--- config.mk ---
export PLATFORM = asap7
export DESIGN_NAME = j17_sequencer
export DESIGN_NICKNAME = d
export VERILOG_FILES = /design/src/rtl/j17_sequencer.sv
export SDC_FILE = /design/constraint.sdc
export NUM_CORES = 1
export LEC_CHECK = 0
export BUFFER_PORTS_ARGS = -buffer_cell BUFx2_ASAP7_75t_R
export CAP_MARGIN = 20
export CORE_MARGIN = 0.75
export CORE_UTILIZATION = 45
export CORNER = BC
export DETAILED_ROUTE_END_ITERATION = 6
export GPL_ROUTABILITY_DRIVEN = 0
export PLACE_DENSITY = 0.68
export SYNTH_ARGS = -nofsm -noshare
export SYNTH_HDL_FRONTEND = slang
export SYNTH_SLANG_ARGS = --single-unit
--- constraint.sdc ---
# times in ps, capacitances in fF
create_clock -name clock -period 570 [get_ports clock]
set_clock_uncertainty 20 [all_clocks]
set_input_delay 85.5 -clock clock [delete_from_list [all_inputs] [get_ports clock]]
set_output_delay 85.5 -clock clock [all_outputs]
set_load 5 [all_outputs]
--- src/rtl/j17_sequencer.sv ---
// j17_sequencer: multi-cycle fetch/decode/execute/writeback sequencer for the
// J17 core. It decides *when* the datapath enables fire; the combinational
// control unit decides *what* each opcode does. Also evaluates conditional
// jumps, traps HLT / illegal opcodes, watches for fetch timeouts and counts
// retired instructions.
module j17_sequencer #(
   parameter int COUNT_W       = 16,
   parameter int FETCH_TIMEOUT = 255
) (
   input  logic               clock,
   input  logic               reset,
   input  logic               run,
   input  logic [5:0]         opcode,
   input  logic               zf,
   input  logic               cf,
   input  logic               imem_ack,
   output logic               imem_req,
   output logic               ir_load,
   output logic               alu_en,
   output logic               regenable,
   output logic               pc_inc,
   output logic               pc_load,
   output logic               halted,
   output logic               fault,
   output logic               illegal,
   output logic [COUNT_W-1:0] retired,
   output logic [2:0]         state
);

   typedef enum logic [2:0] {
      FETCH     = 3'd0,
      DECODE    = 3'd1,
      EXECUTE   = 3'd2,
      WRITEBACK = 3'd3,
      BRANCH    = 3'd4,
      HALT      = 3'd5
   } state_t;

   // Opcode map
   localparam logic [5:0] OP_ALU_LAST = 6'd14;
   localparam logic [5:0] OP_JMP      = 6'd15;
   localparam logic [5:0] OP_JE       = 6'd16;
   localparam logic [5:0] OP_JB       = 6'd17;
   localparam logic [5:0] OP_JA       = 6'd18;
   localparam logic [5:0] OP_JNE      = 6'd19;
   localparam logic [5:0] OP_JBE      = 6'd20;
   localparam logic [5:0] OP_JAE      = 6'd21;
   localparam logic [5:0] OP_JZ       = 6'd22;
   localparam logic [5:0] OP_JNZ      = 6'd23;
   localparam logic [5:0] OP_MOV      = 6'd24;
   localparam logic [5:0] OP_NOP      = 6'd25;
   localparam logic [5:0] OP_HLT      = 6'd26;

   // The wait counter holds the number of unanswered request cycles already
   // completed; the request cycle that would make it FETCH_TIMEOUT is the
   // last one allowed, and an ack in that same cycle still wins.
   localparam logic [7:0]         WAIT_LAST   = 8'(FETCH_TIMEOUT - 1);
   localparam logic [COUNT_W-1:0] RETIRED_MAX = '1;
   localparam logic [COUNT_W-1:0] RETIRED_ONE = COUNT_W'(1);

   state_t               cur_state;
   state_t               nxt_state;
   logic                 req_q;
   logic                 req_d;
   logic [7:0]           wait_cnt;
   logic [7:0]           wait_d;
   logic                 fault_q;
   logic                 fault_d;
   logic [COUNT_W-1:0]   retired_q;

   function automatic logic is_alu_op(input logic [5:0] op);
      return (op <= OP_ALU_LAST) || (op == OP_MOV);
   endfunction

   function automatic logic is_jump_op(input logic [5:0] op);
      return (op >= OP_JMP) && (op <= OP_JNZ);
   endfunction

   // Branch condition from the flags the ALU left behind after compare.
   function automatic logic jump_taken(input logic [5:0] op, input logic z, input logic c);
      logic t;
      t = 1'b0;
      case (op)
         OP_JMP:        t = 1'b1;
         OP_JE, OP_JZ:  t = z;
         OP_JNE, OP_JNZ: t = ~z;
         OP_JB:         t = c;
         OP_JAE:        t = ~c;
         OP_JA:         t = ~c & ~z;
         OP_JBE:        t = c | z;
         default:       t = 1'b0;
      endcase
      return t;
   endfunction

   // State, fetch request, timeout counter and sticky fault registers.
   always_ff @(posedge clock or negedge reset) begin
      if (!reset) begin
         cur_state <= FETCH;
         req_q     <= 1'b0;
         wait_cnt  <= 8'd0;
         fault_q   <= 1'b0;
      end else begin
         cur_state <= nxt_state;
         req_q     <= req_d;
         wait_cnt  <= wait_d;
         fault_q   <= fault_d;
      end
   end

   // Next-state logic and per-state datapath strobes. Every path that returns
   // to FETCH pre-arms the request from run, so back-to-back instructions
   // need no idle cycle when run stays high.
   always_comb begin
      nxt_state = cur_state;
      req_d     = req_q;
      wait_d    = wait_cnt;
      fault_d   = fault_q;
      ir_load   = 1'b0;
      alu_en    = 1'b0;
      regenable = 1'b0;
      pc_inc    = 1'b0;
      pc_load   = 1'b0;
      halted    = 1'b0;
      illegal   = 1'b0;
      case (cur_state)
         FETCH: begin
            if (req_q) begin
               if (imem_ack) begin
                  ir_load   = 1'b1;
                  req_d     = 1'b0;
                  wait_d    = 8'd0;
                  nxt_state = DECODE;
               end else if (wait_cnt == WAIT_LAST) begin
                  fault_d   = 1'b1;
                  req_d     = 1'b0;
                  wait_d    = 8'd0;
                  nxt_state = HALT;
               end else begin
                  wait_d    = wait_cnt + 8'd1;
               end
            end else begin
               // Acks without an outstanding request are ignored here.
               req_d = run;
            end
         end
         DECODE: begin
            if (is_alu_op(opcode)) begin
               nxt_state = EXECUTE;
            end else if (is_jump_op(opcode)) begin
               nxt_state = BRANCH;
            end else if (opcode == OP_NOP) begin
               pc_inc    = 1'b1;
               req_d     = run;
               nxt_state = FETCH;
            end else if (opcode == OP_HLT) begin
               nxt_state = HALT;
            end else begin
               pc_inc    = 1'b1;
               illegal   = 1'b1;
               req_d     = run;
               nxt_state = FETCH;
            end
         end
         EXECUTE: begin
            alu_en    = 1'b1;
            nxt_state = WRITEBACK;
         end
         WRITEBACK: begin
            regenable = 1'b1;
            pc_inc    = 1'b1;
            req_d     = run;
            nxt_state = FETCH;
         end
         BRANCH: begin
            if (jump_taken(opcode, zf, cf)) begin
               pc_load = 1'b1;
            end else begin
               pc_inc  = 1'b1;
            end
            req_d     = run;
            nxt_state = FETCH;
         end
         HALT: begin
            halted = 1'b1;
            req_d  = 1'b0;
         end
         default: begin
            req_d     = 1'b0;
            nxt_state = FETCH;
         end
      endcase
   end

   // Retired-instruction counter: one per PC update, saturating at all-ones.
   always_ff @(posedge clock or negedge reset) begin
      if (!reset) begin
         retired_q <= '0;
      end else if ((pc_inc || pc_load) && (retired_q != RETIRED_MAX)) begin
         retired_q <= retired_q + RETIRED_ONE;
      end
   end

   assign imem_req = req_q;
   assign fault    = fault_q;
   assign retired  = retired_q;
   assign state    = cur_state;

endmodule
* Word level (Yosys, flattened, before mapping)
Cells that the tools add are included.
** Storage, ports and cells
- Register bits :: 29
- Input port bits :: 12
- Output and inout bits :: 28
- Word-level logic and storage cells :: 91
** Operators by class
- $add $sub $neg :: 2
- Magnitude comparators :: 3
- Equality and inequality tests :: 24
- Mux-type cells :: 38
- Bitwise gates (word level) :: 7
- Reductions and logical operators :: 12
** Operators with widths (number)
- == test 6 x 5 -> 1 bit, second input constant :: 11
- two-way mux 1 bit :: 25
- two-way mux 3 bit :: 7
- adder 16 x 1 -> 16 bit, second input constant :: 1
- two-way mux 8 bit :: 2
- != test 16 bit, second input constant :: 1
- case mux 3 bit (4 select lines) :: 1
- adder 8 x 1 -> 8 bit, second input constant :: 1
- == test 8 bit, second input constant :: 1
- AND reduction 4 bit :: 2
- case mux 1 bit (7 select lines) :: 1
- == test 3 x 2 -> 1 bit, second input constant :: 2
- == test 3 bit, second input constant :: 2
- == test 6 x 4 -> 1 bit, second input constant :: 1
- >= comparator 6 x 4 -> 1 bit, second input constant :: 1
- <= comparator 6 x 4 -> 1 bit, second input constant :: 1
- <= comparator 6 x 5 -> 1 bit, second input constant :: 1
- != test 2 bit, second input constant :: 3
- != test 3 bit, second input constant :: 2
- OR reduction 2 bit :: 3
- NOT 1 bit :: 5
- case mux 1 bit (4 select lines) :: 1
- == test 3 x 1 -> 1 bit, second input constant :: 1
- logical NOT 3 bit :: 1
- other kinds (7) :: 9

* Depth between registers and ports, before layout
Gate-level depths: netlist (run 1).
- Depth in word-level cells :: 8
- Depth in mapped cells :: 7
- Depth with buffers taken out :: 5

* Worst setup path after synthesis (run 1)
No wires, ideal clock.
- Path kind :: input to output
- From :: input opcode[1]
- To :: output pc_inc
- Arrival :: 205.2 ps
- Required time :: 464.5 ps
- Setup slack :: 259.3 ps
- Stages on the path :: 6
- Path buffers :: 1
- Cells stage by stage :: BUFx2 -> INVx1 -> AO21x1 -> AO221x1 -> AOI211x1 -> OA31x2
** Between the ends
- Word-level cells in the longest chain between the ends :: 6
- Elaborated cells between the ends (all ways) :: 27
- Classes of those cells :: order compare: 3; eq/ne: 12; mux: 8; reduce/logical: 4
** Ends and longest elaborated chain
- start, declared :: RTL line 13 : input logic [5:0] opcode,
- == test 6 x 5 -> 1 bit (on tied branches) :: RTL line 83, 156
- OR reduction 2 bit or two-way mux 1 bit (tied branches) :: RTL line 83, 156
- case mux 1 bit (7 select lines) or two-way mux 1 bit (tied branches) :: RTL line 83, 152
- two-way mux 1 bit (on tied branches) :: RTL line 126, 150
- two-way mux 1 bit (on tied branches) :: RTL line 176, 148
- case mux 1 bit (3 select lines) * :: RTL line 126 : case (cur_state)
- end, declared :: RTL line 21 : output logic pc_inc,
Every way passes the cells marked *; elsewhere a longest branch is shown, timed or not. The select of a mux whose other input is x is not followed.

* Final worst setup path (run 1)
Ends and elaborated chain as after synthesis.

==> impl_results.md, run 1 <==
* Initial Util at 46.3%
* Drt wl/cell at 1.46 microns
* Crit path required time at 465 ps
* Final Hold Vio Count at 0
* Commonest cells post-synth: 30 x INVx1, 29 x DFFASRHQNx1, 15 x OR3x1, 14 x AND3x1
* Cts bufs inserted at 5
* Worst Path Max Fanout at 8
* Switch share at 45.6%
* Lkg Pwr at 16.1 nW
* Row count at 28
* HPWL after DPL at 355 microns
* Total internal power at 0.225 mW
* H-tree depth at 2
* Grt ovf at 0
* DIE HEIGHT at 9.25 microns
* Max Freq at 3030 MHz
* Max-Cap Viols at 0
* Total power at 0.413 mW
* Core Region at 58.4 sq um
* Area contributors post-synth: DFFASRHQNx1 41%, XNOR2x1 5.8%, INVx1 4.9%
* CTS tree: built
* Hold depth at 1
* # hold bufs at CTS at 0
* Slew Limit Fails at 0
* Area delta synth->final at 20.7%
* Port bufs at 39
* Die W at 9.25 microns
* Pre-Repair DR Iteration Count at 3
* Clk Latency, worst-skew pair at 36 ps
* Tcrit/Tclk final at 57.9%
* Post_cts resized at 0
* M3 wire len at 223 microns
* Seq cells post-synth at 29
* RSZ-0062 raised after global routing: no
* Syn avg cell area at 0.139 sq um
* Final Non-Filler Cells at 318
* # DRC at 0
* Cell with the most instances after synthesis: INVx1
* Final TNS setup at 0 ps
* R2R Path Start: retired[0]
* Clock Tree Root: BUFx2
* Worst Reg2Reg Path Length in Cells at 5
* Async SR Flop Fraction at 100%
* Psw at 0.188 mW
* Wl on M2 at 183 microns
* Share of cells above drive strength 1 at 28.2%
* Fin crit period at 330 ps
* DP Cell Count at 311
* Final #Nets at 274
* Detail Route Antenna Nets at 0
* Clock share of power at 11.4%
* Via-per-instance ratio at 6.28
* Peak supply drop at 2.39 mV
* DP Worst Slack at 241 ps
* First-pass GRT wire length at 780 microns
* Num Clock Sinks at 29
* Largest net degree at the start of global routing at 30
* Mapped Area at 27.0 sq um
* Hold Startpoint: fault
* DR iter-0 viols at 33
* Final setup margin at 240 ps
* Sequential-to-total area share from yosys stat at 40.7%
* Via Count at 1998
* CP startpoint kind: primary input
* Mapped Cells at 195
* Post-synth cell types at 35
* Number of global-route vias before repair at 1830
* Critical Path AT at 224 ps
* Comb pwr share at 54.6%
* CP endpoint kind: output pin
* Power per cell area at 12700 nW/um^2
* Diode count at 0
* Core Util, Final at 55.8%
* Postcts setup bufs at 0
* Flop pwr share at 34.0%
* Hold Crit Class: flop to flop
* YS warnings at 1
* Full die area at 85.5 sq um
* Total track usage at 6.91%
* Worst slew pin tran at 99.4 ps
* Worst setup path startpoint: opcode[1]
* Setup violators final at 0
* Worst Setup Path Type: primary input to output pin
* Final wirelength at 464 microns
* Reg clk slew, reported paths at 19 ps
* Status: finished clean
* I/O Pins at 40
* Slew headroom at 68.9%
* Top cell type's share of synthesized area at 40.7%
* Routed wl M4 at 37 microns
* Post-synth top flop: DFFASRHQNx1
* CTS max path bufs at 2
* Synth area leader: DFFASRHQNx1
logic make-up (layout without fill, tap and decap cells):
family                    count (synthesis)  after routing  synth area share (%)
xor gates and xnor gates                 14             14                  8.80
buffers and inverters                    39             78                  7.99
AOI/OAI and AO/OA                        33             33                  13.7
and+or+nand+nor                          79             79                  28.7
other                                     1             29                 0.162
DFF                                      29             29                  40.7
per-stage QoR:
stage,hold slack (ps),area (sq um)
finish,18.4,32.6
global route,20.3,32.6
CTS,19.2,32.6
detailed placement,19.1,32.0
global placement,17.4,32.0
floorplan,15.9,28.2
layout by cell type, fill, tap and decap left out, types with 3 or more instances in the layout:
cell | netlist | final
BUFx2 | 4 | 45
INVx1 | 30 | 30
DFFASRHQNx1 | 29 | 29
TIEHIx1 | 1 | 29
OR3x1 | 15 | 15
AND3x1 | 14 | 14
AO21x1 | 12 | 12
OR4x1 | 12 | 12
NAND2x1 | 9 | 9
XNOR2x1 | 9 | 9
AND2x2 | 5 | 5
OA21x2 | 5 | 5
OAI21x1 | 5 | 5
NOR2x1 | 4 | 4
AND4x1 | 4 | 4
OR5x1 | 4 | 4
XNOR2x2 | 4 | 4
OA211x2 | 3 | 3
OR2x2 | 3 | 3
cell type report:
class                   count  area (sq um)
repair buffers             39          2.84
inverters                  32          1.43
well taps                  56          1.63
clock buffers               7         0.612
fillers                   341          25.8
multi-input cells         126          13.8
flip-flops and latches     29          11.0
tie cells                  29          1.27
routing by layer:
layer	global-route usage [%]	vias to the layer above	part of all wire, %
M1	-	764	-
M2	15.2	1104	39
M3	13.4	108	48
M4	2.41	22	8.0
M5	2.97	0	4.1
M6	0	0	0
M7	0	-	0
power groups by stage:
stage               registers [mW]  logic (mW)  clock network, mW
detailed placement           0.143       0.227                  0
CTS                          0.140       0.227             0.0478
finish                       0.140       0.226             0.0470
global placement             0.142       0.226                  0
global route                 0.143       0.236             0.0500
floorplan                    0.136       0.191                  0
final timing paths:
| path | slack [ps] | end |
|---|---|---|
| worst min-delay path | 18 | fault |
| max in group asynchronous | 464 | fault |
| worst max-delay path | 240 | pc_inc |
| min in group asynchronous | 41 | retired[3] |
| worst max register to register | 310 | retired[3] |
| worst min register to register | 18 | fault |
state kept, by name (all words and copies together) (netlist names):
name	count
wait_cnt	8
state	3
retired	16
fault	1
imem_req	1
critical path, cell delays in order:
cell and delay [ps]:
BUFx2 18, INVx1 17, AO21x1 20, AO221x1 20, AOI211x1 18, OA31x2 25
BUFx2 19
Note: power is estimated with default switching activity, not from simulation.
==> inputs of run 2 (changes only) <==
PLACE_DENSITY = 0.71   (was 0.68)
clock period = 300 ps   (was 570 ps; I/O delays follow)
==> run 2 against run 1 <==
Setup slack worse by 210 ps. Die area unchanged. Final cell count up 0.63%. Via count down 0.65%. Flip-flop and latch count unchanged. Sequential power up 90%. Power up 98%. Critical path depth down 2. Clock power rose to 2.6 times the previous value. Wire length up 1.5%. Highest routed layer unchanged.
==> impl_results.md, run 2 (same netlist as run 1, synthesis figures left out) <==
* Tcrit/Tclk final at 88.9%
* Via-per-instance ratio at 6.20
* Commonest non-fill, non-tap cell in the layout: BUFx2
* H-tree depth at 2
* Core Region at 58.4 sq um
* Routed wl M4 at 43 microns
* Slowest-stage cell, CP: DFFASRHQNx1
* CTS tree: built
* Switch share at 44.3%
* Total track usage at 7.04%
* Full die area at 85.5 sq um
* Hold Crit Class: primary input to flop
* Final wirelength at 471 microns
* Number of global-route vias before repair at 1845
* R2R Path Start: retired[0]
* Slew Limit Fails at 0
* Worst slew pin tran at 92.8 ps
* RSZ-0062 raised after global routing: no
* Max-Cap Viols at 0
* Highest-count cells in the layout ignoring fill and taps: 46 x BUFx2, 30 x INVx1, 29 x DFFASRHQNx1, 29 x TIEHIx1, 15 x OR3x1
* Worst Setup Path Type: flop to output pin
* Slew headroom at 71.0%
* Worst setup path startpoint: state[1]
* DIE HEIGHT at 9.25 microns
* Worst Path Max Fanout at 6
* Hold Startpoint: imem_ack
* Flop pwr share at 32.5%
* Share of cells above drive strength 1 at 28.8%
* Reg clk slew, reported paths at 21 ps
* Power per cell area at 24900 nW/um^2
* Post_cts resized at 0
* Cts bufs inserted at 5
* Detail Route Antenna Nets at 0
* Postcts setup bufs at 0
* Fin crit period at 267 ps
* Via Count at 1985
* Placed instance area at 32.0 sq um
* I/O Pins at 40
* Port bufs at 39
* Setup violators final at 0
* # DRC at 0
* CP endpoint kind: output pin
* CTS max path bufs at 2
* CP startpoint kind: flop
* Max reg flops at 16
* Critical Path AT at 202 ps
* Largest net degree at the start of global routing at 30
* Row count at 28
* HPWL after DPL at 371 microns
* Total internal power at 0.457 mW
* Fillers at 342
* Final instance area at 33.0 sq um
* Pre-Repair DR Iteration Count at 2
* Clock Tree Root: BUFx2
* Wl on M2 at 179 microns
* Top Layer Used: M5
* Final TNS setup at 0 ps
* Hold WS at 6.64 ps
* Clock share of power at 14.9%
* Initial Util at 46.3%
* Delay-heaviest family, CP: flip-flops
* Crit path required time at 235 ps
* First-pass GRT wire length at 793 microns
* Psw at 0.363 mW
* Comb pwr share at 52.6%
* M3 wire len at 226 microns
* Max Freq at 3750 MHz
* Peak supply drop at 5.13 mV
* WP buf/inv at 2
* Final #Nets at 275
* DR iter-0 viols at 32
* Die W at 9.25 microns
* Area delta synth->final at 22.0%
* Clk Latency, worst-skew pair at 36 ps
* Grt ovf at 0
* Diode count at 0
* Max stage delay on crit path at 61 ps
* Drt wl/cell at 1.47 microns
* Cell chain of the critical path: INVx2 -> OR3x1 -> OAI21x1 -> OA31x2 -> BUFx2
* Status: finished clean
* Lkg Pwr at 16.4 nW
* Final Hold Vio Count at 0
* Num Clock Sinks at 29
run 2: cell types whose count changed in the layout (fill, tap and decap cells not counted), sizes merged:
| cell | before | now |
|---|---|---|
| BUF | 46 | 48 |
run 2: cell type report:
class / instances / area [sq um] / share of cell area (%)
Inverter: 32 / 1.43 / 4.33
Tap cell: 56 / 1.63 / 4.95
Multi-Input combinational cell: 126 / 13.8 / 41.9
Tie cell: 29 / 1.27 / 3.85
Clock buffer: 8 / 0.904 / 2.74
Timing Repair Buffer: 40 / 2.92 / 8.85
Sequential cell: 29 / 11.0 / 33.3
run 2: path summary, 6_finish.rpt:
check,slack [ps],cells after the start,end
max in group asynchronous,226,2,fault
max,33,5,pc_inc
min in group asynchronous,11,2,retired[4]
min reg2reg,17,1,fault
min,7,3,wait_cnt[6]
max reg2reg,46,5,retired[3]
run 2: routing by layer:
layer	up-vias	track usage, %
M7	-	0
M6	0	0
M5	0	2.77
M4	29	2.98
M3	109	13.4
M2	1083	15.5
M1	764	-
run 2: repair_timing:
action | CTS | global route
endpoints found under the setup margin | 0 | 0
hold buffers | 1 | 0
hold endpoints to repair | 1 | 0
run 2: stage by stage:
step	instances	worst slack, ps	util, %	power (mW)
CTS	320	34.3	56.5	0.823
detailed placement	311	50.7	54.8	0.703
finish	320	33.3	56.5	0.820
global route	320	27.8	56.5	0.848
global placement	311	53.3	54.8	0.699
floorplan	223	62.0	-	0.620
run 2: tightest hold or removal path, cell delays in order:
cell	delay, ps
BUFx2	13
OR4x1	13
OAI21x1	5
run 2: power groups by stage:
stage	registers, mW	logic (mW)	clock network, mW
after floorplan	0.258	0.362	0
after global placement	0.270	0.429	0
after detailed placement	0.270	0.432	0
after CTS	0.266	0.433	0.124
after global routing	0.271	0.449	0.129
final	0.266	0.431	0.122
==> inputs of run 3 (changes only) <==
REMOVE_ABC_BUFFERS = 1   (was not set)
==> run 3 against run 2 <==
The run now ends with negative hold slack unresolved. Via count fell by 1.1%. Core utilization is 0.52 points lower. Wire length shrank 3.2%. Largest power group unchanged. Final cell count down 0.63%. Clock-buffer cell count shrank 2. Clock power decreased by 21%. Highest routed layer unchanged. Global-route usage barely moved. Maximum frequency rose by 1.2%. Power shrank 3.5%. Sequential power about the same.
==> impl_results.md, run 3 (same netlist as run 1, synthesis figures left out) <==
* Row count at 28
* DIE HEIGHT at 9.25 microns
* Worst Reg2Reg Path Length in Cells at 5
* CTS max path bufs at 2
* H-tree depth at 2
* Slew headroom at 70.5%
* Postcts setup bufs at 0
* R2R Path Start: retired[0]
* Detail Route Antenna Nets at 0
* FF-to-FF End: retired[3]
* CP endpoint kind: output pin
* Failing checks: negative hold slack
* Post_cts resized at 0
* DP Cell Count at 311
* Cts bufs inserted at 5
* Port bufs at 39
* CTS tree: built
* Reg clk slew, reported paths at 21 ps
* Total track usage at 7.02%
* Initial Util at 46.3%
* Critical Path AT at 198 ps
* HPWL after DPL at 360 microns
* Clk Latency, worst-skew pair at 36 ps
* Drt wl/cell at 1.43 microns
* Final Hold Vio Count at 4
* Final wirelength at 456 microns
* Clock Tree Root: BUFx2
* Share of cells above drive strength 1 at 28.2%
* Tcrit/Tclk final at 87.8%
* RSZ-0062 raised after global routing: no
* Hold WS at -0.502 ps
* Area delta synth->final at 20.9%
* # DRC at 0
* Num Clock Sinks at 29
* First-pass GRT wire length at 802 microns
* Worst Path Max Fanout at 6
* Diode count at 0
* Lkg Pwr at 16.1 nW
* Die W at 9.25 microns
* CP Depth at 5
* Via Count at 1964
* Cell chain of the critical path: INVx2 -> OR3x1 -> OAI21x1 -> OA31x2 -> BUFx2
* Largest net degree at the start of global routing at 30
* Peak supply drop at 4.29 mV
* Crit path required time at 235 ps
* Pre-Repair DR Iteration Count at 3
* Hold Crit Class: primary input to async pin
* Final #Nets at 274
* Slowest-stage cell, CP: DFFASRHQNx1
* Highest-count cells in the layout ignoring fill and taps: 44 x BUFx2, 30 x INVx1, 29 x DFFASRHQNx1, 29 x TIEHIx1, 15 x OR3x1
* Number of global-route vias before repair at 1913
* DR iter-0 viols at 28
* WP buf/inv at 2
* Setup violators final at 0
* Worst Setup Path Type: flop to output pin
* Delay-heaviest family, CP: flip-flops
* Max stage delay on crit path at 60 ps
* Power per cell area at 24200 nW/um^2
* R2R Setup Slk at 48 ps
* Max Freq at 3800 MHz
* I/O Pins at 40
* Max reg flops at 16
* Fin crit period at 263 ps
* Status: finished with violations
* Final Non-Filler Cells at 318
* Slew Limit Fails at 0
* Commonest non-fill, non-tap cell in the layout: BUFx2
* Worst slew pin tran at 94.4 ps
* CP startpoint kind: flop
* Max-Cap Viols at 0
* Core Region at 58.4 sq um
* Via-per-instance ratio at 6.18
* Final TNS setup at 0 ps
* Full die area at 85.5 sq um
* Grt ovf at 0
* # hold bufs at CTS at 0
-- run 3: cell types whose count changed in the layout (fill, tap and decap cells not counted) --
| cell | previous run | this run |
|---|---|---|
| INVx3 | 0 | 1 |
| BUFx2 | 46 | 44 |
| BUFx12 | 2 | 1 |
-- run 3: worst max path at each step --
stage	from	end	slack, ps
global placement	retired[0]	retired[3]	54
global route	state[1]	pc_inc	29
detailed placement	retired[0]	retired[3]	51
finish	state[1]	pc_inc	37
CTS	state[1]	pc_inc	35
floorplan	retired[0]	retired[3]	60
-- run 3: final cells by class --
cell class,count,area (sq um)
tap,56,1.63
clock inverter,1,0.0729
clock buffer,6,0.598
multi-input combinational,126,13.8
tie,29,1.27
sequential,29,11.0
inverter,32,1.43
fill,351,25.7
timing repair buffer,39,2.84
-- run 3: routing by layer --
| metal | share of wire [%] | global-route usage (%) | wire length (microns) | vias up |
|---|---|---|---|---|
| M7 | 0 | 0 | 0 | - |
| M5 | 3.9 | 2.67 | 18 | 0 |
| M6 | 0 | 0 | 0 | 0 |
| M3 | 49 | 13.9 | 223 | 103 |
| M1 | - | - | - | 764 |
| M4 | 9.4 | 2.79 | 43 | 21 |
| M2 | 38 | 15.0 | 171 | 1076 |
-- run 3: through the flow --
step                hold WS (ps)  instance area (sq um)  power [mW]  util [%]  worst slack [ps]
floorplan                   8.10                   27.5       0.606         -              59.8
global placement            17.5                   32.0       0.699      54.8              53.5
detailed placement          17.7                   32.0       0.701      54.8              51.5
CTS                        0.477                   32.7       0.796      55.9              35.3
global route               0.842                   32.7       0.821      55.9              28.7
finish                    -0.502                   32.7       0.791      55.9              36.5
-- run 3: power breakdown --
| group | internal (mW) | switching (mW) | leakage, nW |
|---|---|---|---|
| clock network | 0.0465 | 0.0495 | 0.495 |
| logic | 0.180 | 0.249 | 12.3 |
| registers | 0.206 | 0.0610 | 3.37 |
| total | 0.432 | 0.359 | 16.1 |
